Note: the PDK is modified. The flow below ran on ASAP7 with modified .lib files, in which the cells' delays, pin capacitances and power were randomly rescaled. The results are therefore not those of the original ASAP7. The other PDK files (.lef, .gds, wire RC) are unchanged.

## config.mk

```make
export PLATFORM = asap7
export DESIGN_NAME = mux2_rr_arbiter
export DESIGN_NICKNAME = d
export VERILOG_FILES = /design/src/rtl/mux2_rr_arbiter.sv
export SDC_FILE = /design/constraint.sdc
export NUM_CORES = 1
export LEC_CHECK = 0
export BC_NLDM_LIB_FILES = /design/modified/asap7sc7p5t_AO_RVT_FF_nldm_211120.lib /design/modified/asap7sc7p5t_INVBUF_RVT_FF_nldm_220122.lib /design/modified/asap7sc7p5t_OA_RVT_FF_nldm_211120.lib /design/modified/asap7sc7p5t_SIMPLE_RVT_FF_nldm_211120.lib /design/modified/asap7sc7p5t_SEQ_RVT_FF_nldm_220123.lib
export BUFFER_PORTS_ARGS = -buffer_cell BUFx2_ASAP7_75t_R
export CAP_MARGIN = 20
export CORE_ASPECT_RATIO = 0.75
export CORE_MARGIN = 1.2
export CORE_UTILIZATION = 36
export CORNER = BC
export DETAILED_ROUTE_END_ITERATION = 10
export PLACE_DENSITY = 0.67
export SLEW_MARGIN = 20
export SYNTH_ARGS = -nofsm -noshare
export SYNTH_HDL_FRONTEND = slang
export SYNTH_SLANG_ARGS = --single-unit
export TNS_END_PERCENT = 30
```

## constraint.sdc

```tcl
# times in ps, capacitances in fF
create_clock -name clk -period 165 [get_ports clk]
set_clock_uncertainty 15 [all_clocks]
set_input_delay 16.5 -clock clk [delete_from_list [all_inputs] [get_ports clk]]
set_output_delay 16.5 -clock clk [all_outputs]
set_load 1 [all_outputs]
```

## src/rtl/mux2_rr_arbiter.sv

```systemverilog
// Two-requester round-robin arbiter feeding a one-entry registered output stage; drives the shared 2:1 mux select.
// Latency: req in IDLE -> grant/ready next cycle -> out_valid the cycle after; then 1 beat/cycle.
// Backpressure: readyN drops whenever the output register is full and out_ready is low; the held beat is never lost.
module mux2_rr_arbiter #(
  parameter int DATA_W   = 8,
  parameter int MAX_HOLD = 4
) (
  input  logic              clk,
  input  logic              rst_n,
  input  logic              req0,
  input  logic [DATA_W-1:0] data0,
  output logic              ready0,
  input  logic              req1,
  input  logic [DATA_W-1:0] data1,
  output logic              ready1,
  output logic              out_valid,
  output logic [DATA_W-1:0] out_data,
  input  logic              out_ready,
  output logic              sel,
  output logic              grant0,
  output logic              grant1
);

  localparam int HOLD_W = $clog2(MAX_HOLD + 1);
  localparam logic [HOLD_W-1:0] HOLD_MAX   = HOLD_W'(MAX_HOLD);
  localparam logic [HOLD_W:0]   HOLD_LIMIT = (HOLD_W + 1)'(MAX_HOLD);

  typedef enum logic [1:0] {
    ST_IDLE   = 2'd0,
    ST_GRANT0 = 2'd1,
    ST_GRANT1 = 2'd2
  } state_e;

  state_e              state_q, state_d;
  logic                ptr_q, ptr_d;
  logic [HOLD_W-1:0]   hold_q, hold_d;
  logic                out_valid_q, out_valid_d;
  logic [DATA_W-1:0]   out_data_q, out_data_d;

  logic                gnt0, gnt1;
  logic                space;
  logic                rdy0, rdy1;
  logic                accept;
  logic [DATA_W-1:0]   acc_data;
  logic [HOLD_W:0]     hold_inc;
  logic                hold_at_limit;

  // State register: FSM state, tie-break pointer and consecutive-beat counter.
  always_ff @(posedge clk or negedge rst_n) begin
    if (!rst_n) begin
      state_q <= ST_IDLE;
      ptr_q   <= 1'b0;
      hold_q  <= '0;
    end else begin
      state_q <= state_d;
      ptr_q   <= ptr_d;
      hold_q  <= hold_d;
    end
  end

  // Output comb: grants, selects and readies are pure functions of the registered state.
  always_comb begin
    gnt0     = (state_q == ST_GRANT0);
    gnt1     = (state_q == ST_GRANT1);
    space    = !out_valid_q || out_ready;
    rdy0     = gnt0 && space;
    rdy1     = gnt1 && space;
    accept   = (req0 && rdy0) || (req1 && rdy1);
    acc_data = gnt1 ? data1 : data0;
  end

  // Next-state comb: round-robin choice from IDLE, release on req drop, forced hand-over at the hold limit.
  always_comb begin
    state_d       = state_q;
    ptr_d         = ptr_q;
    hold_inc      = {1'b0, hold_q} + 1'b1;
    // True when this accept is the MAX_HOLD-th one (or later, once saturated).
    hold_at_limit = (hold_inc >= HOLD_LIMIT);
    case (state_q)
      ST_IDLE: begin
        if (req0 && (!req1 || !ptr_q)) begin
          state_d = ST_GRANT0;
        end else if (req1) begin
          state_d = ST_GRANT1;
        end
      end
      ST_GRANT0: begin
        if (!req0) begin
          state_d = req1 ? ST_GRANT1 : ST_IDLE;
        end else if (accept && hold_at_limit && req1) begin
          state_d = ST_GRANT1;
        end
      end
      ST_GRANT1: begin
        if (!req1) begin
          state_d = req0 ? ST_GRANT0 : ST_IDLE;
        end else if (accept && hold_at_limit && req0) begin
          state_d = ST_GRANT0;
        end
      end
      default: begin
        state_d = ST_IDLE;
      end
    endcase
    // Leaving a grant hands tie priority to the other requester.
    if ((state_q == ST_GRANT0) && (state_d != ST_GRANT0)) begin
      ptr_d = 1'b1;
    end else if ((state_q == ST_GRANT1) && (state_d != ST_GRANT1)) begin
      ptr_d = 1'b0;
    end
  end

  // Hold counter: cleared on any state change or in IDLE, otherwise counts accepts and saturates at MAX_HOLD.
  always_comb begin
    hold_d = hold_q;
    if ((state_d != state_q) || (state_q == ST_IDLE)) begin
      hold_d = '0;
    end else if (accept && (hold_q != HOLD_MAX)) begin
      hold_d = hold_inc[HOLD_W-1:0];
    end
  end

  // Output stage comb: load on accept (overwriting a beat draining this cycle), clear on drain alone.
  always_comb begin
    out_valid_d = out_valid_q;
    out_data_d  = out_data_q;
    if (accept) begin
      out_valid_d = 1'b1;
      out_data_d  = acc_data;
    end else if (out_valid_q && out_ready) begin
      out_valid_d = 1'b0;
    end
  end

  // Output stage register; reset discards any held beat.
  always_ff @(posedge clk or negedge rst_n) begin
    if (!rst_n) begin
      out_valid_q <= 1'b0;
      out_data_q  <= '0;
    end else begin
      out_valid_q <= out_valid_d;
      out_data_q  <= out_data_d;
    end
  end

  assign grant0    = gnt0;
  assign grant1    = gnt1;
  assign sel       = gnt1;
  assign ready0    = rdy0;
  assign ready1    = rdy1;
  assign out_valid = out_valid_q;
  assign out_data  = out_data_q;

endmodule

```

## asap7_excerpts/config.mk

```make
# From asap7/config.mk (excerpt)
# A value set with ?= is a default, which the design's own settings replace.
export DONT_USE_CELLS          = *x1p*_ASAP7* *xp*_ASAP7*
export DONT_USE_CELLS          += SDF* ICG*
export IO_PLACER_H             ?= M4
export IO_PLACER_V             ?= M5
export PLACE_DENSITY ?= 0.60
export MIN_ROUTING_LAYER       ?= M2
export MIN_CLK_ROUTING_LAYER   ?= M4
export MAX_ROUTING_LAYER       ?= M7
```

## asap7_excerpts/tech.lef

```lef
# From asap7/lef/asap7_tech_1x_201209.lef (excerpt)
LAYER M2
  TYPE ROUTING ;
  DIRECTION HORIZONTAL ;
  WIDTH 0.018 ;
  PITCH 0.045 0.036 ;
END M2
LAYER M3
  TYPE ROUTING ;
  DIRECTION VERTICAL ;
  PITCH 0.036 ;
  WIDTH 0.018 ;
END M3
LAYER M4
  TYPE ROUTING ;
  DIRECTION HORIZONTAL ;
  PITCH 0.048 ;
  WIDTH 0.024 ;
END M4
LAYER M5
  TYPE ROUTING ;
  DIRECTION VERTICAL ;
  PITCH 0.048 ;
  WIDTH 0.024 ;
END M5
LAYER M6
  TYPE ROUTING ;
  DIRECTION HORIZONTAL ;
  PITCH 0.064 ;
  WIDTH 0.032 ;
END M6
LAYER M7
  TYPE ROUTING ;
  DIRECTION VERTICAL ;
  PITCH 0.064 ;
  WIDTH 0.032 ;
  TYPE ROUTING ;
  DIRECTION VERTICAL ;
END M7
# From asap7/lef/asap7sc7p5t_28_R_1x_220121a.lef (excerpt)
SITE asap7sc7p5t
  CLASS CORE ;
  SIZE 0.054 BY 0.270 ;
END asap7sc7p5t
```

## asap7_excerpts/setRC.tcl

```tcl
# From asap7/setRC.tcl (excerpt)
# kohm/um and fF/um, for estimates until the routed wires are extracted.
set_layer_rc -layer M2 -resistance 4.62311E-02 -capacitance 1.84542E-01
set_layer_rc -layer M3 -resistance 3.63251E-02 -capacitance 1.53955E-01
set_layer_rc -layer M4 -resistance 2.03083E-02 -capacitance 1.89434E-01
set_layer_rc -layer M5 -resistance 1.93005E-02 -capacitance 1.71593E-01
set_layer_rc -layer M6 -resistance 1.18619E-02 -capacitance 1.76146E-01
set_layer_rc -layer M7 -resistance 1.25311E-02 -capacitance 1.47030E-01
set_wire_rc -signal -resistance 3.23151E-02 -capacitance 1.73323E-01
set_wire_rc -clock -resistance 5.13971E-02 -capacitance 1.44549E-01
```

## asap7_excerpts/modified/cells.lib

```liberty
/* modified .lib (not the original values) */
/* An excerpt, not the whole library; the values are the modified ones that the flow read. Cells:
   for some kinds of gate, the type with the most instances after synthesis of run 1. It also covers
   part of the worst setup path after layout of run 1. Delay tables are given for some arcs of that
   path, cut to the rows and columns near its slews and loads. The other tables are samples, cut to
   their first index points. All files have the units and conditions of the first. Other cells,
   attributes and tables are omitted. */
/* /design/modified/asap7sc7p5t_AO_RVT_FF_nldm_211120.lib (modified) */
library (asap7sc7p5t_AO_RVT_FF_nldm_211120) {
  delay_model : table_lookup;
  capacitive_load_unit (1,ff);
  leakage_power_unit : "1pW";
  time_unit : "1ps";
  voltage_unit : "1V";
  nom_voltage : 0.77;
  lu_table_template (delay_template_7x7_x1) {
    variable_1 : input_net_transition;
    variable_2 : total_output_net_capacitance;
  }
  cell (AO21x1_ASAP7_75t_R) {
    area : 0.08748;
    leakage_power () {
      value : 159.929;
    }
    pin (Y) {
      direction : output;
      function : "(A1 * A2) + (B)";
      timing () {
        related_pin : "A1";
        timing_sense : positive_unate;
        timing_type : combinational;
        cell_rise (delay_template_7x7_x1) {
          index_1 ("5, 10");
          index_2 ("0.72, 1.44, 2.88");
          values ( \
            "13.6591, 16.1789, 20.6923", \
            "14.6317, 17.1556, 21.663" \
          );
        }
      }
    }
    pin (A1) {
      direction : input;
      capacitance : 0.694409;
    }
    pin (A2) {
      direction : input;
      capacitance : 0.710274;
    }
    pin (B) {
      direction : input;
      capacitance : 0.710599;
    }
  }
}
/* /design/modified/asap7sc7p5t_INVBUF_RVT_FF_nldm_220122.lib (modified) */
library (asap7sc7p5t_INVBUF_RVT_FF_nldm_211120) {
  lu_table_template (delay_template_7x7_x1) {
    variable_1 : input_net_transition;
    variable_2 : total_output_net_capacitance;
  }
  cell (BUFx3_ASAP7_75t_R) {
    area : 0.08748;
    pin (Y) {
      direction : output;
      function : "A";
      timing () {
        related_pin : "A";
        timing_sense : positive_unate;
        timing_type : combinational;
        cell_rise (delay_template_7x7_x1) {
          index_1 ("5, 10, 20");
          index_2 ("1.44, 2.88");
          values ( \
            "15.4268, 17.65", \
            "17.46, 19.6542", \
            "21.0479, 23.2684" \
          );
        }
      }
    }
    pin (A) {
      direction : input;
      capacitance : 0.672708;
    }
  }
  cell (BUFx6f_ASAP7_75t_R) {
    area : 0.1458;
    leakage_power () {
      value : 313.116;
    }
    pin (Y) {
      direction : output;
      function : "A";
      timing () {
        related_pin : "A";
        timing_sense : positive_unate;
        timing_type : combinational;
        cell_rise (delay_template_7x7_x1) {
          index_1 ("10, 20, 40");
          index_2 ("2.88, 5.76, 11.52");
          values ( \
            "16.9644, 19.2122, 23.0852", \
            "20.3362, 22.6101, 26.4999", \
            "24.9556, 27.2932, 31.2804" \
          );
        }
      }
    }
    pin (A) {
      direction : input;
      capacitance : 1.29317;
    }
  }
  cell (INVx1_ASAP7_75t_R) {
    area : 0.04374;
    leakage_power () {
      value : 35.5517;
    }
    pin (Y) {
      direction : output;
      function : "!A";
    }
    pin (A) {
      direction : input;
      capacitance : 0.574321;
    }
  }
  cell (INVx4_ASAP7_75t_R) {
    area : 0.08748;
    pin (Y) {
      direction : output;
      function : "!A";
      timing () {
        related_pin : "A";
        timing_sense : negative_unate;
        timing_type : combinational;
        cell_rise (delay_template_7x7_x1) {
          index_1 ("20, 40");
          index_2 ("2.88, 5.76");
          values ( \
            "11.2957, 15.3349", \
            "14.9691, 20.3054" \
          );
        }
      }
    }
    pin (A) {
      direction : input;
      capacitance : 2.17837;
    }
  }
}
/* /design/modified/asap7sc7p5t_OA_RVT_FF_nldm_211120.lib (modified) */
library (asap7sc7p5t_OA_RVT_FF_nldm_211120) {
  lu_table_template (delay_template_7x7_x1) {
    variable_1 : input_net_transition;
    variable_2 : total_output_net_capacitance;
  }
  power_lut_template (power_template_7x7_x1) {
    variable_1 : input_transition_time;
    variable_2 : total_output_net_capacitance;
  }
  cell (OA21x2_ASAP7_75t_R) {
    area : 0.10206;
    leakage_power () {
      value : 196.532;
    }
    pin (Y) {
      direction : output;
      function : "(A1 * B) + (A2 * B)";
      timing () {
        related_pin : "A1";
        timing_sense : positive_unate;
        timing_type : combinational;
        cell_rise (delay_template_7x7_x1) {
          index_1 ("5, 10");
          index_2 ("1.44, 2.88");
          values ( \
            "12.1507, 14.1166", \
            "13.286, 15.2525" \
          );
        }
      }
      internal_power () {
        related_pin : "B";
        when : "(!A1 * A2)";
        rise_power (power_template_7x7_x1) {
          index_1 ("5, 10, 20");
          index_2 ("1.44, 2.88, 5.76");
          values ( \
            "0.170247, 0.178126, 0.186905", \
            "0.165621, 0.172977, 0.182223", \
            "0.161892, 0.167155, 0.170398" \
          );
        }
      }
    }
    pin (A1) {
      direction : input;
      capacitance : 0.618357;
    }
    pin (A2) {
      direction : input;
      capacitance : 0.64849;
    }
    pin (B) {
      direction : input;
      capacitance : 0.636321;
    }
  }
}
/* /design/modified/asap7sc7p5t_SIMPLE_RVT_FF_nldm_211120.lib (modified) */
library (asap7sc7p5t_SIMPLE_RVT_FF_nldm_250407) {
  lu_table_template (delay_template_7x7) {
    variable_1 : input_net_transition;
    variable_2 : total_output_net_capacitance;
  }
  power_lut_template (power_template_7x7) {
    variable_1 : input_transition_time;
    variable_2 : total_output_net_capacitance;
  }
  cell (AND2x2_ASAP7_75t_R) {
    area : 0.08748;
    cell_leakage_power : 123.376;
    leakage_power () {
      value : 123.376;
    }
    pin (Y) {
      direction : output;
      function : "(A * B)";
    }
    pin (A) {
      direction : input;
      capacitance : 0.412835;
    }
    pin (B) {
      direction : input;
      capacitance : 0.421218;
    }
  }
  cell (AND3x1_ASAP7_75t_R) {
    area : 0.08748;
    pin (Y) {
      direction : output;
      function : "(A * B * C)";
      timing () {
        related_pin : "A";
        timing_sense : positive_unate;
        timing_type : combinational;
        cell_rise (delay_template_7x7) {
          index_1 ("5, 10, 20");
          index_2 ("0.72, 1.44");
          values ( \
            "13.6292, 15.8443", \
            "14.7158, 16.9186", \
            "16.8696, 19.0839" \
          );
        }
      }
    }
    pin (A) {
      direction : input;
      capacitance : 0.476925;
    }
    pin (B) {
      direction : input;
      capacitance : 0.447086;
    }
    pin (C) {
      direction : input;
      capacitance : 0.471154;
    }
  }
  cell (NAND2x1_ASAP7_75t_R) {
    area : 0.08748;
    cell_leakage_power : 105.883;
    leakage_power () {
      value : 105.883;
    }
    pin (Y) {
      direction : output;
      function : "(!A) + (!B)";
      timing () {
        related_pin : "A";
        timing_sense : negative_unate;
        timing_type : combinational;
        cell_rise (delay_template_7x7) {
          index_1 ("5, 10");
          index_2 ("0.72, 1.44");
          values ( \
            "6.7468, 8.48876", \
            "8.17276, 9.92513" \
          );
        }
      }
    }
    pin (A) {
      direction : input;
      capacitance : 0.927923;
    }
    pin (B) {
      direction : input;
      capacitance : 0.929273;
    }
  }
  cell (NOR2x1_ASAP7_75t_R) {
    area : 0.08748;
    cell_leakage_power : 56.8824;
    leakage_power () {
      value : 56.8824;
    }
    pin (Y) {
      direction : output;
      function : "(!A * !B)";
      timing () {
        related_pin : "A";
        timing_sense : negative_unate;
        timing_type : combinational;
        cell_rise (delay_template_7x7) {
          index_1 ("5, 10");
          index_2 ("0.72, 1.44, 2.88");
          values ( \
            "5.97205, 7.63477, 10.8868", \
            "7.04476, 8.76055, 12.0289" \
          );
        }
      }
    }
    pin (A) {
      direction : input;
      capacitance : 1.1657;
    }
    pin (B) {
      direction : input;
      capacitance : 1.18148;
    }
  }
  cell (OR3x1_ASAP7_75t_R) {
    area : 0.08748;
    cell_leakage_power : 75.719;
    leakage_power () {
      value : 75.719;
    }
    pin (Y) {
      direction : output;
      function : "(A) + (B) + (C)";
      timing () {
        related_pin : "A";
        timing_sense : positive_unate;
        timing_type : combinational;
        cell_rise (delay_template_7x7) {
          index_1 ("5, 10, 20");
          index_2 ("0.72, 1.44, 2.88");
          values ( \
            "10.5847, 12.7901, 16.9237", \
            "12.0757, 14.2839, 18.4256", \
            "14.1124, 16.3524, 20.5508" \
          );
        }
      }
      internal_power () {
        related_pin : "C";
        rise_power (power_template_7x7) {
          index_1 ("5, 10, 20");
          index_2 ("0.72, 1.44");
          values ( \
            "0.360071, 0.371854", \
            "0.351107, 0.360477", \
            "0.342698, 0.351077" \
          );
        }
      }
    }
    pin (A) {
      direction : input;
      capacitance : 0.719065;
    }
    pin (B) {
      direction : input;
      capacitance : 0.674506;
    }
    pin (C) {
      direction : input;
      capacitance : 0.710895;
    }
  }
  cell (TIEHIx1_ASAP7_75t_R) {
    area : 0.04374;
    cell_leakage_power : 0.925385;
    leakage_power () {
      value : 0.925385;
    }
    pin (H) {
      direction : output;
      function : "1";
    }
  }
  cell (XNOR2x2_ASAP7_75t_R) {
    area : 0.16038;
    cell_leakage_power : 220.742;
    leakage_power () {
      value : 220.742;
    }
    pin (Y) {
      direction : output;
      function : "(A * B) + (!A * !B)";
      timing () {
        related_pin : "A";
        timing_sense : non_unate;
        timing_type : combinational;
        cell_rise (delay_template_7x7) {
          index_1 ("5, 10");
          index_2 ("1.44, 2.88");
          values ( \
            "29.0294, 32.2038", \
            "30.647, 33.8289" \
          );
        }
      }
    }
    pin (A) {
      direction : input;
      capacitance : 0.876614;
    }
    pin (B) {
      direction : input;
      capacitance : 0.821615;
    }
  }
}
/* /design/modified/asap7sc7p5t_SEQ_RVT_FF_nldm_220123.lib (modified) */
library (asap7sc7p5t_SEQ_RVT_FF_nldm_220123) {
  lu_table_template (delay_template_7x7) {
    variable_1 : input_net_transition;
    variable_2 : total_output_net_capacitance;
  }
  power_lut_template (passive_power_template_7x1) {
    variable_1 : input_transition_time;
  }
  cell (DFFASRHQNx1_ASAP7_75t_R) {
    area : 0.37908;
    leakage_power () {
      value : 404.223;
    }
    pin (QN) {
      direction : output;
      function : "IQN";
      timing () {
        related_pin : "CLK";
        timing_sense : non_unate;
        timing_type : rising_edge;
        cell_fall (delay_template_7x7) {
          index_1 ("10, 20, 40");
          index_2 ("1.44, 2.88, 5.76, 11.52");
          values ( \
            "31.9032, 36.7038, 44.0229, 55.8297", \
            "34.0282, 38.8353, 46.1548, 57.9595", \
            "37.1797, 41.9799, 49.3053, 61.1172" \
          );
        }
      }
    }
    pin (CLK) {
      direction : input;
      capacitance : 0.362269;
      internal_power () {
        when : "(!D * !RESETN * !SETN * !QN)";
        rise_power (passive_power_template_7x1) {
          index_1 ("5, 10, 20");
          values ( \
            "0.257565, 0.253838, 0.250228" \
          );
        }
      }
    }
    pin (D) {
      direction : input;
      capacitance : 0.448869;
    }
    pin (RESETN) {
      direction : input;
      capacitance : 0.578094;
    }
    pin (SETN) {
      direction : input;
      capacitance : 0.838411;
    }
    ff (IQN,IQNN) {
      clear : "!SETN";
      clocked_on : "CLK";
      next_state : "!D";
      preset : "!RESETN";
    }
  }
}
```

# results with the modified .lib
# --- Yosys cells after proc, flatten, opt, wreduce, memory -nomap -nowiden ---
# Cells that the tools add are included.
classes:
  n_div: 0
  n_reduce_logical: 23
  eq_ne: 6
  bitwise_logic: 0
  n_addsub: 1
  n_shift: 0
  multipliers: 0
  muxes: 16
  magnitude_cmp: 1
ops:
  columns: ["operator", "n"]
  rows:
  - ["2-bit two-way mux", 7]
  - ["1-bit logical AND", 12]
  - ["8-bit two-way mux", 1]
  - ["3-bit two-way mux", 2]
  - ["2-bit one-hot mux with 3 select lines", 1]
  - ["2-bit nonzero test", 3]
  - ["1-bit two-way mux", 5]
  - ["3-bit by 1-bit adder with 4-bit output (second input constant)", 1]
  - ["4-bit by 3-bit >= comparator with 1-bit output (second input constant)", 1]
  - ["1-bit logical OR", 4]
  - ["1-bit zero test", 3]
  - ["3-bit != test (second input constant)", 1]
  - ["2-bit by 1-bit equality test with 1-bit output (second input constant)", 1]
  - ["2-bit equality test (second input constant)", 1]
  - ["2-bit zero test", 1]
  - ["2-bit by 1-bit != test with 1-bit output (second input constant)", 1]
  - ["2-bit != test", 1]
  - ["2-bit != test (second input constant)", 1]
totals:
  romBits: 0
  out_inout_bits: 14
  latch_bits: 0
  ff_bits: 15
  mem_count: 0
  ram_bits: 0
  input_bits: 21
  wordCells: 52

# --- Depth between registers and ports, before layout ---
# Gate-level depths: netlist of run 1.
logic_depth:
  word_depth: 14
  depth_mapped: 6
  depth_no_buf: 5

# --- Worst setup path before layout of run 1 ---
# No wires, ideal clock.
synth_timing:
  kind: "register to register"
  from: "reg state_q[1]"
  to: "reg hold_q[0]"
  path_stages_with_launch: 7
  path_slack_ps: 2.5
  path_buffers: 1
  setup_time_ps: 11.0
  t_arrival_ps: 136.5
  required_time_ps: 139.0
  path_cell_list: "DFFASRHQNx1 INVx4 AND3x2 OA21x2 BUFx6f OA211x2 OA21x2"
synth_between:
  elab_chain_len: 12
synth_lines:
  columns: ["element", "line", "rtl"]
  rows:
  - ["from (decl)", "34", "state_e state_q, state_d;"]
  - ["from (signal assigned)", "55", "state_q <= state_d;"]
  - ["2-bit by 1-bit equality test with 1-bit output / 2-bit equality test (equally long branches)", "63, 79, 64", null]
  - ["1-bit logical AND, on equally long branches", "66, 67", null]
  - ["1-bit logical AND", "68", "accept = (req0 && rdy0) || (req1 && rdy1);"]
  - ["1-bit logical OR", "68", null]
  - ["1-bit logical AND", "90, 97", null]
  - ["1-bit logical AND, on equally long branches", "97, 90", null]
  - ["2-bit two-way mux, on equally long branches", "97, 90", null]
  - ["2-bit two-way mux, on equally long branches", "95, 88", null]
  - ["2-bit one-hot mux with 3 select lines", "79", "case (state_q)"]
  - ["2-bit != test", "116", "if ((state_d != state_q) || (state_q == ST_IDLE)) begin"]
  - ["1-bit logical OR", "116", null]
  - ["3-bit two-way mux / 2-bit nonzero test (equally long branches)", null, null]
  - ["to (signal assigned)", "57", "hold_q <= hold_d;"]
  - ["to (decl)", "36", "logic [HOLD_W-1:0] hold_q, hold_d;"]
# Parallel ways exist; a longest one is shown, timed or not.
# A chain may end at the register's enable or synchronous reset.

# --- Worst setup path after layout of run 1 ---
layout_timing:
  from: "reg state_q[1]"
  to: "out ready1"
layout_between:
  elab_chain_len: 2
layout_lines:
  columns: ["element", "line", "rtl"]
  rows:
  - ["2-bit equality test", "64", "gnt1 = (state_q == ST_GRANT1);"]
  - ["1-bit logical AND", "67", "rdy1 = gnt1 && space;"]
  - ["to (decl)", "15", "output logic ready1,"]
# No other way between the ends.

# --- Cells and area after synthesis of run 1, for the excerpt's cell types ---
synth_cell_usage:
  columns: ["cell", "n", "total_area_um2"]
  rows:
  - ["DFFASRHQNx1", 15, 5.686]
  - ["OR3x1", 13, 1.137]
  - ["INVx1", 13, 0.569]
  - ["OA21x2", 12, 1.225]
  - ["AND2x2", 12, 1.050]
  - ["AND3x1", 12, 1.050]
  - ["NOR2x1", 5, 0.437]
  - ["BUFx6f", 4, 0.583]
  - ["AO21x1", 3, 0.262]
  - ["NAND2x1", 3, 0.262]
  - ["XNOR2x2", 1, 0.160]
  - ["INVx4", 1, 0.087]
  - ["TIEHIx1", 1, 0.044]
  - ["other types (8)", 17, 1.706]
  - ["all cells", 112, 14.259]

# --- Worst setup path after layout of run 1, arc by arc ---
# Loads are pin plus wire capacitance. Wire resistance can move a delay away from a plain table lookup.
layout_path_start:
  kind: "register to output"
  launch_clk_at_ps: 41.8
layout_arcs:
  columns: ["cell", "pins", "edges", "input_wire_delay_ps", "input_transition_ps", "output_load_fF", "cell_delay_ps"]
  rows:
  - ["DFFASRHQNx1", "CLK to QN", "rise to fall", 0.0, 24.2, 3.91, 41.9]
  - ["INVx4", "A to Y", "fall to rise", 0.5, 25.5, 4.84, 15.0]
  - ["BUFx6f", "A to Y", "rise to rise", 0.6, 19.4, 1.72, 19.2]
  - ["AND3x1", "A to Y", "rise to rise", 0.2, 7.3, 0.86, 14.5]
  - ["BUFx3", "A to Y", "rise to rise", 0.1, 8.4, 1.14, 16.3]
layout_capture:
  t_arrival_ps: 150.3
  required_time_ps: 133.5
  path_slack_ps: -16.8

# results with the modified .lib
==> run summary, run 1 <==
Compound-Gate Fraction of Synth Area: 17.0%
Via density: 5.78
RSZ-0062 raised after global routing: yes
First-pass GRT wire length: 564 um
Synth cell count leaders: DFFASRHQNx1, INVx1, OR3x1
Hold slack: 1.53 ps
DP HPWL: 253 um
Multi-input logic area: 7.39 um^2
DRT antenna net count: 0
Post-synthesis cell area: 14.3 um^2
DRC viols: 0
Power density over cell area: 40900 nW/um^2
# fillers: 201
Worst slew pin tran: 54.8 ps
Sequential area share after synthesis: 39.9%
CP Capture Type: primary output
Critical Path, Cell by Cell: INVx4, BUFx6f, AND3x1, BUFx3
Total CTS buffers: 3
Synth cell types: 21
Starting Density: 38.7%
Row Count: 19
# port buffers: 34
Post-synth ARST share: 100%
Post-synthesis xor/xnor area fraction: 1.12%
Max IR drop VDD: 0.00660 V
Cells after synthesis: 112
All-Layer GR Usage: 5.89%
Crit path kind: reg2out
Post-synth top area cell: DFFASRHQNx1
IO Pins: 35
Initial DRT Pass Iterations: 4
Startpoint types: flip-flop
TritonCTS clock tree: built
# setup viols final: 18
Clk buf depth: 2
CTS root buf: BUFx2
Die area: 75.9 um^2
CP max FO: 3
Final hold vios: 0
H-tree lvl count: 1
Die X: 9.67 um
Share of layout cells above drive strength 1: 54.7%
Area Growth Syn to Fin: 44.4%
Largest family of logic cells by synthesized area: simple AND/OR/NAND/NOR gates
Avg Inst Size Synth: 0.127 um^2
Adder-cell area share of the yosys netlist: 0%
DRT iter0 DRCs: 43
Fin util: 55.9%
Slowest cell on crit path: DFFASRHQNx1
Area contributors post-synth: DFFASRHQNx1, OA21x2, OR3x1, AND2x2, AND3x1
Crit path DAT: 150 ps
Core area: 36.8 um^2
Routed len/inst: 1.64 um
Status: finished, violations left
Max_slew headroom: 82.9%
WL final: 355 um
Grt ovf: 0
Setup slack after layout: -16.8 ps
Skew-Pair Late Insertion Delay: 42 ps
Vias in the first global route: 1171
Crit path largest cell delay: 42 ps
Achievable Freq: 5.50 GHz
Min Tclk post-route: 182 ps
Final GP Congestion: 0.554
Final Slew Violations: 0
Final cycle utilization of the critical path: 110%
Area share of the largest cell type after synthesis: 39.9%
Diodes inserted: 0
Critical Path RT: 134 ps
Most common cell in the netlist: DFFASRHQNx1
Clock slew at reported path FFs: 24 ps
FF+latch count, synth: 15
Vias: 1254
Yosys warning count: 1
Simple-gate share of the synthesized area: 31.1%
Layout net count: 201
Failing checks: setup timing
Final setup TNS: -199 ps
Die Y: 7.85 um
Hold Crit Class: in2reg
Max-cap violations: 0
FF/Latch Area: 5.69 um^2
Largest net degree at the start of global routing: 16
Sink Count: 15
Post-synth top flop: DFFASRHQNx1
Leak pwr: 17.1 nW
## cell type report
cell class | instances | share of cell area (%)
flip-flops and latches | 15 | 27.6
clock buffers | 3 | 1.06
well taps | 38 | 5.38
clock inverters | 1 | 0.283
inverters | 16 | 3.97
multi-input cells | 74 | 35.9
repair buffers | 55 | 22.6
tie cells | 15 | 3.19
## layer usage
layer  GRT usage [%]  routed length [um]
M2              13.6                 148
M3              10.9                 152
M4              2.71                  39
M5              1.63                  14
M6                 0                   0
M7                 0                   0
## layout by cell type (no fill, tap or decap)
cell	instances
BUFx6f	6
OA211x2	6
XNOR2x2	1
INVx2	1
OR3x1	13
AND3x4	2
NOR2x2	1
INVx4	2
OR2x2	1
OA21x2	12
AND2x4	1
AO21x1	3
INVx3	1
NOR2x1	4
AND3x1	12
TIEHIx1	15
BUFx3	14
DFFASRHQNx1	15
BUFx2	38
OAI21x1	2
OR4x1	2
NAND2x2	1
AND2x2	11
INVx1	13
NAND2x1	2
## worst max-delay path: cells and delay by family (launching register included)
family | cells | cell delay, ps
DFF | 1 | 42
and+or+nand+nor | 1 | 15
buffers and inverters | 3 | 51
## state kept, by name, summed over array words and instances, names as in the netlist
register,count
hold_q,3
out_data,8
out_valid,1
ptr_q,1
state_q,2
## final timing paths
check,from,to,slack [ps],cells past startpoint
max reg2reg,state_q[1],out_data[0],-13,7
min reg2reg,out_data[4],out_data[4],26,2
min in group asynchronous,rst_n,out_data[5],4,3
min,data1[1],out_data[1],2,4
max,state_q[1],ready1,-17,4
max in group asynchronous,rst_n,out_data[1],120,3
## repair_timing
action,in CTS,in global routing
endpoints found under the setup margin,5,18
hold buffers,4,2
cloned,1,0
pin swaps,1,4
setup buffers,8,0
hold endpoints to repair,18,2
resized for setup,14,5
## kinds of logic after synthesis
family	Yosys count
AOI/OAI and AO/OA	23
xor gates and xnor gates	1
and+or+nand+nor	50
buffers and inverters	22
other	1
DFF	15
## power breakdown
part / switching, mW / total (mW) / internal (mW)
Sequential: 0.0290 / 0.190 / 0.161
Clock: 0.0404 / 0.0687 / 0.0283
Combinational: 0.233 / 0.584 / 0.351
Total: 0.303 / 0.842 / 0.539
## per-stage QoR
| step | power (mW) | cells | setup WS, ps | cell area [um^2] |
|---|---|---|---|---|
| 6_report | 0.842 | 217 | -16.8 | 20.6 |
| 5_1_grt | 0.879 | 217 | -23.0 | 20.6 |
| 4_1_cts | 0.827 | 215 | -15.7 | 20.1 |
| 3_5_place_dp | 0.666 | 198 | 3.42 | 18.4 |
| 3_3_place_gp | 0.662 | 198 | 4.84 | 18.4 |
| 2_1_floorplan | 0.544 | 126 | 2.46 | 14.9 |
Power figures use the tool's default switching activity.
==> run 2: changes to the inputs <==
--- a/config.mk
+++ b/config.mk
@@ -13,6 +13,7 @@
 export CORE_UTILIZATION = 36
 export CORNER = BC
 export DETAILED_ROUTE_END_ITERATION = 10
+export MAX_ROUTING_LAYER = M5
 export PLACE_DENSITY = 0.67
 export SLEW_MARGIN = 20
 export SYNTH_ARGS = -nofsm -noshare
# results with the modified .lib
==> run 2 against run 1 <==
Critical endpoint unchanged. Count of clock-buffer cells in the layout stayed put. Cell area fell by 2.5%. Sequential share of layout area up 0.72 points. First-iteration DRC count shrank 14%. Via count down 2.8%. The flow still finishes with violations (setup timing). Clock power about the same. Power fell by 5.6%. Worst setup slack better by 0.71 ps. Flip-flop and latch count is the same.
==> run summary, run 2 (same netlist as run 1, synthesis figures left out) <==
RSZ-0062 raised after global routing: yes
Sink Count: 15
Flop-to-flop setup slack: -8 ps
Via density: 5.67
Final GP Congestion: 0.624
Max IR drop VDD: 0.00880 V
Startpoint types: flip-flop
Psw: 0.289 mW
Grt ovf: 0
Clock share of power: 8.6%
First-pass GRT wire length: 527 um
Clk buf depth: 2
GR Layer Usage M2: 13.6%
Crit path largest cell delay: 42 ps
Critical path's top delay family: buffers and inverters
Worst Setup SP: state_q[1]
FF-to-FF path depth: 7
Die X: 9.67 um
Post-route cell area: 20.1 um^2
H-tree lvl count: 1
Final hold vios: 0
Row Count: 19
Skew-Pair Late Insertion Delay: 42 ps
Busiest grt layer: M2
Max_slew headroom: 83.9%
Post-place setup slack: 3.22 ps
Leak pwr: 16.3 nW
Failing checks: setup timing
# setup viols final: 17
Total CTS buffers: 3
Share of layout cells above drive strength 1: 53.7%
Vias: 1219
PnR Total Power: 0.795 mW
Power density over cell area: 39600 nW/um^2
Sequential power share: 23.9%
IO Pins: 35
Grt M4 use: 2.38%
Reg-to-Reg End: out_data[1]
Achievable Freq: 5.52 GHz
Largest register FFs: 8
Multi-input logic area: 7.17 um^2
DRC viols: 0
Reg2Reg Launch Point: state_q[0]
Post-Layout Cell Count: 215
Critical Path RT: 134 ps
Fin util: 54.5%
Crit path kind: reg2out
Largest net degree at the start of global routing: 16
Cell Area, Placed: 18.4 um^2
WL final: 337 um
Vias in the first global route: 1144
Area Growth Syn to Fin: 40.7%
All-Layer GR Usage: 7.24%
Routed len/inst: 1.57 um
DRT antenna net count: 0
TritonCTS clock tree: built
Most frequent cells in the layout: BUFx2, DFFASRHQNx1, TIEHIx1
Hold Crit Class: in2reg
Most common cell after layout, fill and taps aside: BUFx2
Worst path buffer plus inverter count: 3
Critical Path, Cell by Cell: INVx4, BUFx6f, AND3x1, BUFx3
Core area: 36.8 um^2
Die area: 75.9 um^2
DP HPWL: 247 um
Int Power: 0.506 mW
Crit path DAT: 150 ps
Diodes inserted: 0
Critical Path End: ready1
Hold slack: 1.83 ps
Status: finished, violations left
Setup slack after layout: -16.1 ps
Sw Ratio: 36.3%
Total stage count of the critical path: 4
Final setup TNS: -144 ps
DRT iter0 DRCs: 37
CTS root buf: BUFx2
Slowest cell on crit path: DFFASRHQNx1
# fillers: 207
Layout net count: 199
Initial DRT Pass Iterations: 4
Comb pwr share: 67.5%
Final Slew Violations: 0
Routing usage on M3: 9.85%
CP max FO: 4
FF/Latch Area: 5.69 um^2
Min Tclk post-route: 181 ps
Die Y: 7.85 um
Clock slew at reported path FFs: 24 ps
Max-cap violations: 0
Final cycle utilization of the critical path: 110%
Placed cell count: 198
# port buffers: 34
CP Capture Type: primary output
Worst slew pin tran: 51.4 ps
Starting Density: 38.7%
-- run 2: timing repair --
| action | 4_1_cts | 5_1_grt |
|---|---|---|
| endpoints found under the hold margin | 18 | 4 |
| setup buffers | 3 | 2 |
| pin swaps | 0 | 3 |
| setup endpoints to repair | 5 | 18 |
| hold buffers | 4 | 4 |
| gates resized for setup | 5 | 8 |
-- run 2: worst register-to-register path: stages, from the launching register on --
cell and delay, ps:
DFFASRHQNx1 39, BUFx6f 23, INVx5 8, AND3x4 19
OAI21x1 8, BUFx6f 23, OR3x1 26, OA21x2 10
-- run 2: worst min path at each step --
stage,slack (ps),from,depth (start not counted),to
2_1_floorplan,-11,rst_n,0,hold_q[0]
3_3_place_gp,18,rst_n,1,out_data[3]
3_5_place_dp,18,rst_n,1,out_data[3]
4_1_cts,0.3,data1[7],4,out_data[7]
5_1_grt,0.2,data1[3],4,out_data[3]
6_report,2,data1[6],4,out_data[6]
-- run 2: routing by layer --
metal  wire, um  vias to the layer above
M1            -                      487
M2          140                      639
M3          146                       81
M4           37                       12
M5           12                        0
M6            0                        0
M7            0                        -
-- run 2: power groups by stage --
| stage | Sequential, mW | Clock (mW) | Combinational [mW] |
|---|---|---|---|
| 2_1_floorplan | 0.194 | 0 | 0.351 |
| 3_3_place_gp | 0.196 | 0 | 0.466 |
| 3_5_place_dp | 0.197 | 0 | 0.468 |
| 4_1_cts | 0.189 | 0.0700 | 0.506 |
| 5_1_grt | 0.193 | 0.0745 | 0.565 |
| 6_report | 0.190 | 0.0684 | 0.537 |
-- run 2: cell type report --
cell class              count  area share (%)
clock inverters             1           0.291
clock buffers               3            1.09
tie cells                  15            3.27
inverters                  16            4.14
well taps                  38            5.52
flip-flops and latches     15            28.3
repair buffers             53            21.6
multi-input cells          74            35.8
==> run 3: changes to the inputs <==
--- a/config.mk
+++ b/config.mk
@@ -10,13 +10,13 @@
 export CAP_MARGIN = 20
 export CORE_ASPECT_RATIO = 0.75
 export CORE_MARGIN = 1.2
-export CORE_UTILIZATION = 36
+export CORE_UTILIZATION = 29
 export CORNER = BC
 export DETAILED_ROUTE_END_ITERATION = 10
 export MAX_ROUTING_LAYER = M5
-export PLACE_DENSITY = 0.67
+export PLACE_DENSITY = 0.57
 export SLEW_MARGIN = 20
 export SYNTH_ARGS = -nofsm -noshare
 export SYNTH_HDL_FRONTEND = slang
 export SYNTH_SLANG_ARGS = --single-unit
-export TNS_END_PERCENT = 30
+export TNS_END_PERCENT = 20
# results with the modified .lib
==> run 3 against run 2 <==
The flow still finishes with violations (setup timing). Fmax shrank 2.3%. Cell area grew 1.1%. Global-route usage shrank 0.73 points. Critical path depth is the same. Final cell count grew 3.7%. Highest routed layer unchanged. Clock power grew 3.1%. Utilization shrank 10 points. First-iteration DRC count shrank 32%.
==> run summary, run 3 (same netlist as run 1, synthesis figures left out) <==
Cell Area, Placed: 18.6 um^2
H-tree lvl count: 1
Comb pwr share: 66.7%
Crit path kind: reg2out
Share of layout cells above drive strength 1: 54.7%
Failing checks: setup timing
DP HPWL: 271 um
Area Growth Syn to Fin: 42.2%
Die Y: 8.47 um
Sw Ratio: 36.6%
DRT antenna net count: 0
Max_slew headroom: 82.9%
# setup viols final: 18
Hold Crit Class: in2reg
All-Layer GR Usage: 6.50%
Final GP Congestion: 0.520
WL final: 363 um
Starting Density: 31.3%
Sink Count: 15
Int Power: 0.505 mW
Layout net count: 203
Vias in the first global route: 1192
Row Count: 21
RSZ-0062 raised after global routing: yes
Routed len/inst: 1.63 um
CP max FO: 5
Final cycle utilization of the critical path: 112%
Max-cap violations: 0
Max IR drop VDD: 0.00892 V
M3 routed WL: 162 um
CTS root buf: BUFx2
Clock share of power: 8.9%
Min Tclk post-route: 185 ps
Startpoint types: flip-flop
Most frequent cells in the layout: BUFx2, DFFASRHQNx1, TIEHIx1
DRT M2 WL: 149 um
Uppermost layer routed: M5
Clock slew at reported path FFs: 25 ps
Die area: 88.9 um^2
IO Pins: 35
Clk buf depth: 2
M4 routed WL: 35 um
Most common cell after layout, fill and taps aside: BUFx2
Total CTS buffers: 3
Post-place setup slack: 5.65 ps
Final hold vios: 0
Sequential power share: 24.5%
Final Slew Violations: 0
TritonCTS clock tree: built
Via density: 5.78
Leak pwr: 16.3 nW
Power density over cell area: 39300 nW/um^2
Grt ovf: 0
Worst slew pin tran: 54.6 ps
Critical Path RT: 134 ps
Achievable Freq: 5.40 GHz
Status: finished, violations left
CP Capture Type: primary output
Skew-Pair Late Insertion Delay: 42 ps
Crit path DAT: 154 ps
Largest net degree at the start of global routing: 16
Die X: 10.5 um
# port buffers: 34
DRT iter0 DRCs: 25
Vias: 1290
Largest register FFs: 8
# fillers: 251
First-pass GRT wire length: 563 um
Core area: 45.6 um^2
Psw: 0.292 mW
Setup slack after layout: -20.3 ps
DRC viols: 0
Initial DRT Pass Iterations: 2
Diodes inserted: 0
Post-route cell area: 20.3 um^2
==> run 3: cell types whose count changed in the layout (fill, tap and decap cells not counted), sizes merged <==
cell / previous run / this run
BUF: 56 / 60
==> run 3: final timing paths <==
| kind | slack [ps] | from | cells past startpoint | endpoint |
|---|---|---|---|---|
| worst min register to register | 26 | out_data[6] | 2 | out_data[6] |
| worst min-delay path | 1 | data1[2] | 4 | out_data[2] |
| min in group asynchronous | 3 | rst_n | 3 | out_data[0] |
| worst max register to register | -19 | state_q[1] | 7 | out_data[7] |
| max in group asynchronous | 120 | rst_n | 3 | hold_q[0] |
| worst max-delay path | -20 | state_q[0] | 4 | ready0 |
==> run 3: layout make-up <==
type / instances / area (um^2) / area share (%)
clock inverters: 1 / 0.0583 / 0.288
clock buffers: 3 / 0.219 / 1.08
repair buffers: 57 / 4.58 / 22.6
flip-flops and latches: 15 / 5.69 / 28.0
multi-input cells: 74 / 7.07 / 34.9
well taps: 42 / 1.22 / 6.04
tie cells: 15 / 0.656 / 3.24
inverters: 16 / 0.787 / 3.88
==> run 3: power by group through the flow <==
| stage | logic (mW) | clock network [mW] | registers [mW] |
|---|---|---|---|
| 4_1_cts | 0.507 | 0.0722 | 0.196 |
| 6_report | 0.531 | 0.0705 | 0.195 |
| 3_3_place_gp | 0.471 | 0 | 0.197 |
| 2_1_floorplan | 0.351 | 0 | 0.194 |
| 5_1_grt | 0.558 | 0.0771 | 0.199 |
| 3_5_place_dp | 0.475 | 0 | 0.197 |
==> run 3: timing repair <==
action	CTS	global route
endpoints found under the hold margin	19	5
hold buffers	5	5
setup buffers	2	2
resized for setup	6	3
gates cloned	0	1
endpoints found under the setup margin	5	18
==> run 3: worst max-delay path, cell delays in order, from the launching register on <==
cell,delay [ps]
DFFASRHQNx1,45
INVx2,15
BUFx6f,19
AND3x1,15
BUFx3,16
==> run 3: through the flow <==
stage | hold WS (ps) | util (%) | instances | setup TNS (ps) | power, mW
floorplan | -11.3 | - | 126 | 0 | 0.544
global placement | 17.2 | 40.8 | 204 | 0 | 0.668
detailed placement | 17.9 | 40.8 | 204 | 0 | 0.672
CTS | 0.0891 | 43.0 | 215 | -285 | 0.775
global route | 0.830 | 44.5 | 223 | -409 | 0.833
finish | 1.41 | 44.5 | 223 | -297 | 0.796
==> run 3: per-layer routing <==
layer	track usage (%)	vias to the layer above
M1	-	495
M2	10.9	691
M3	9.72	85
M4	2.21	19
M5	1.43	0
M6	-	0
M7	-	-
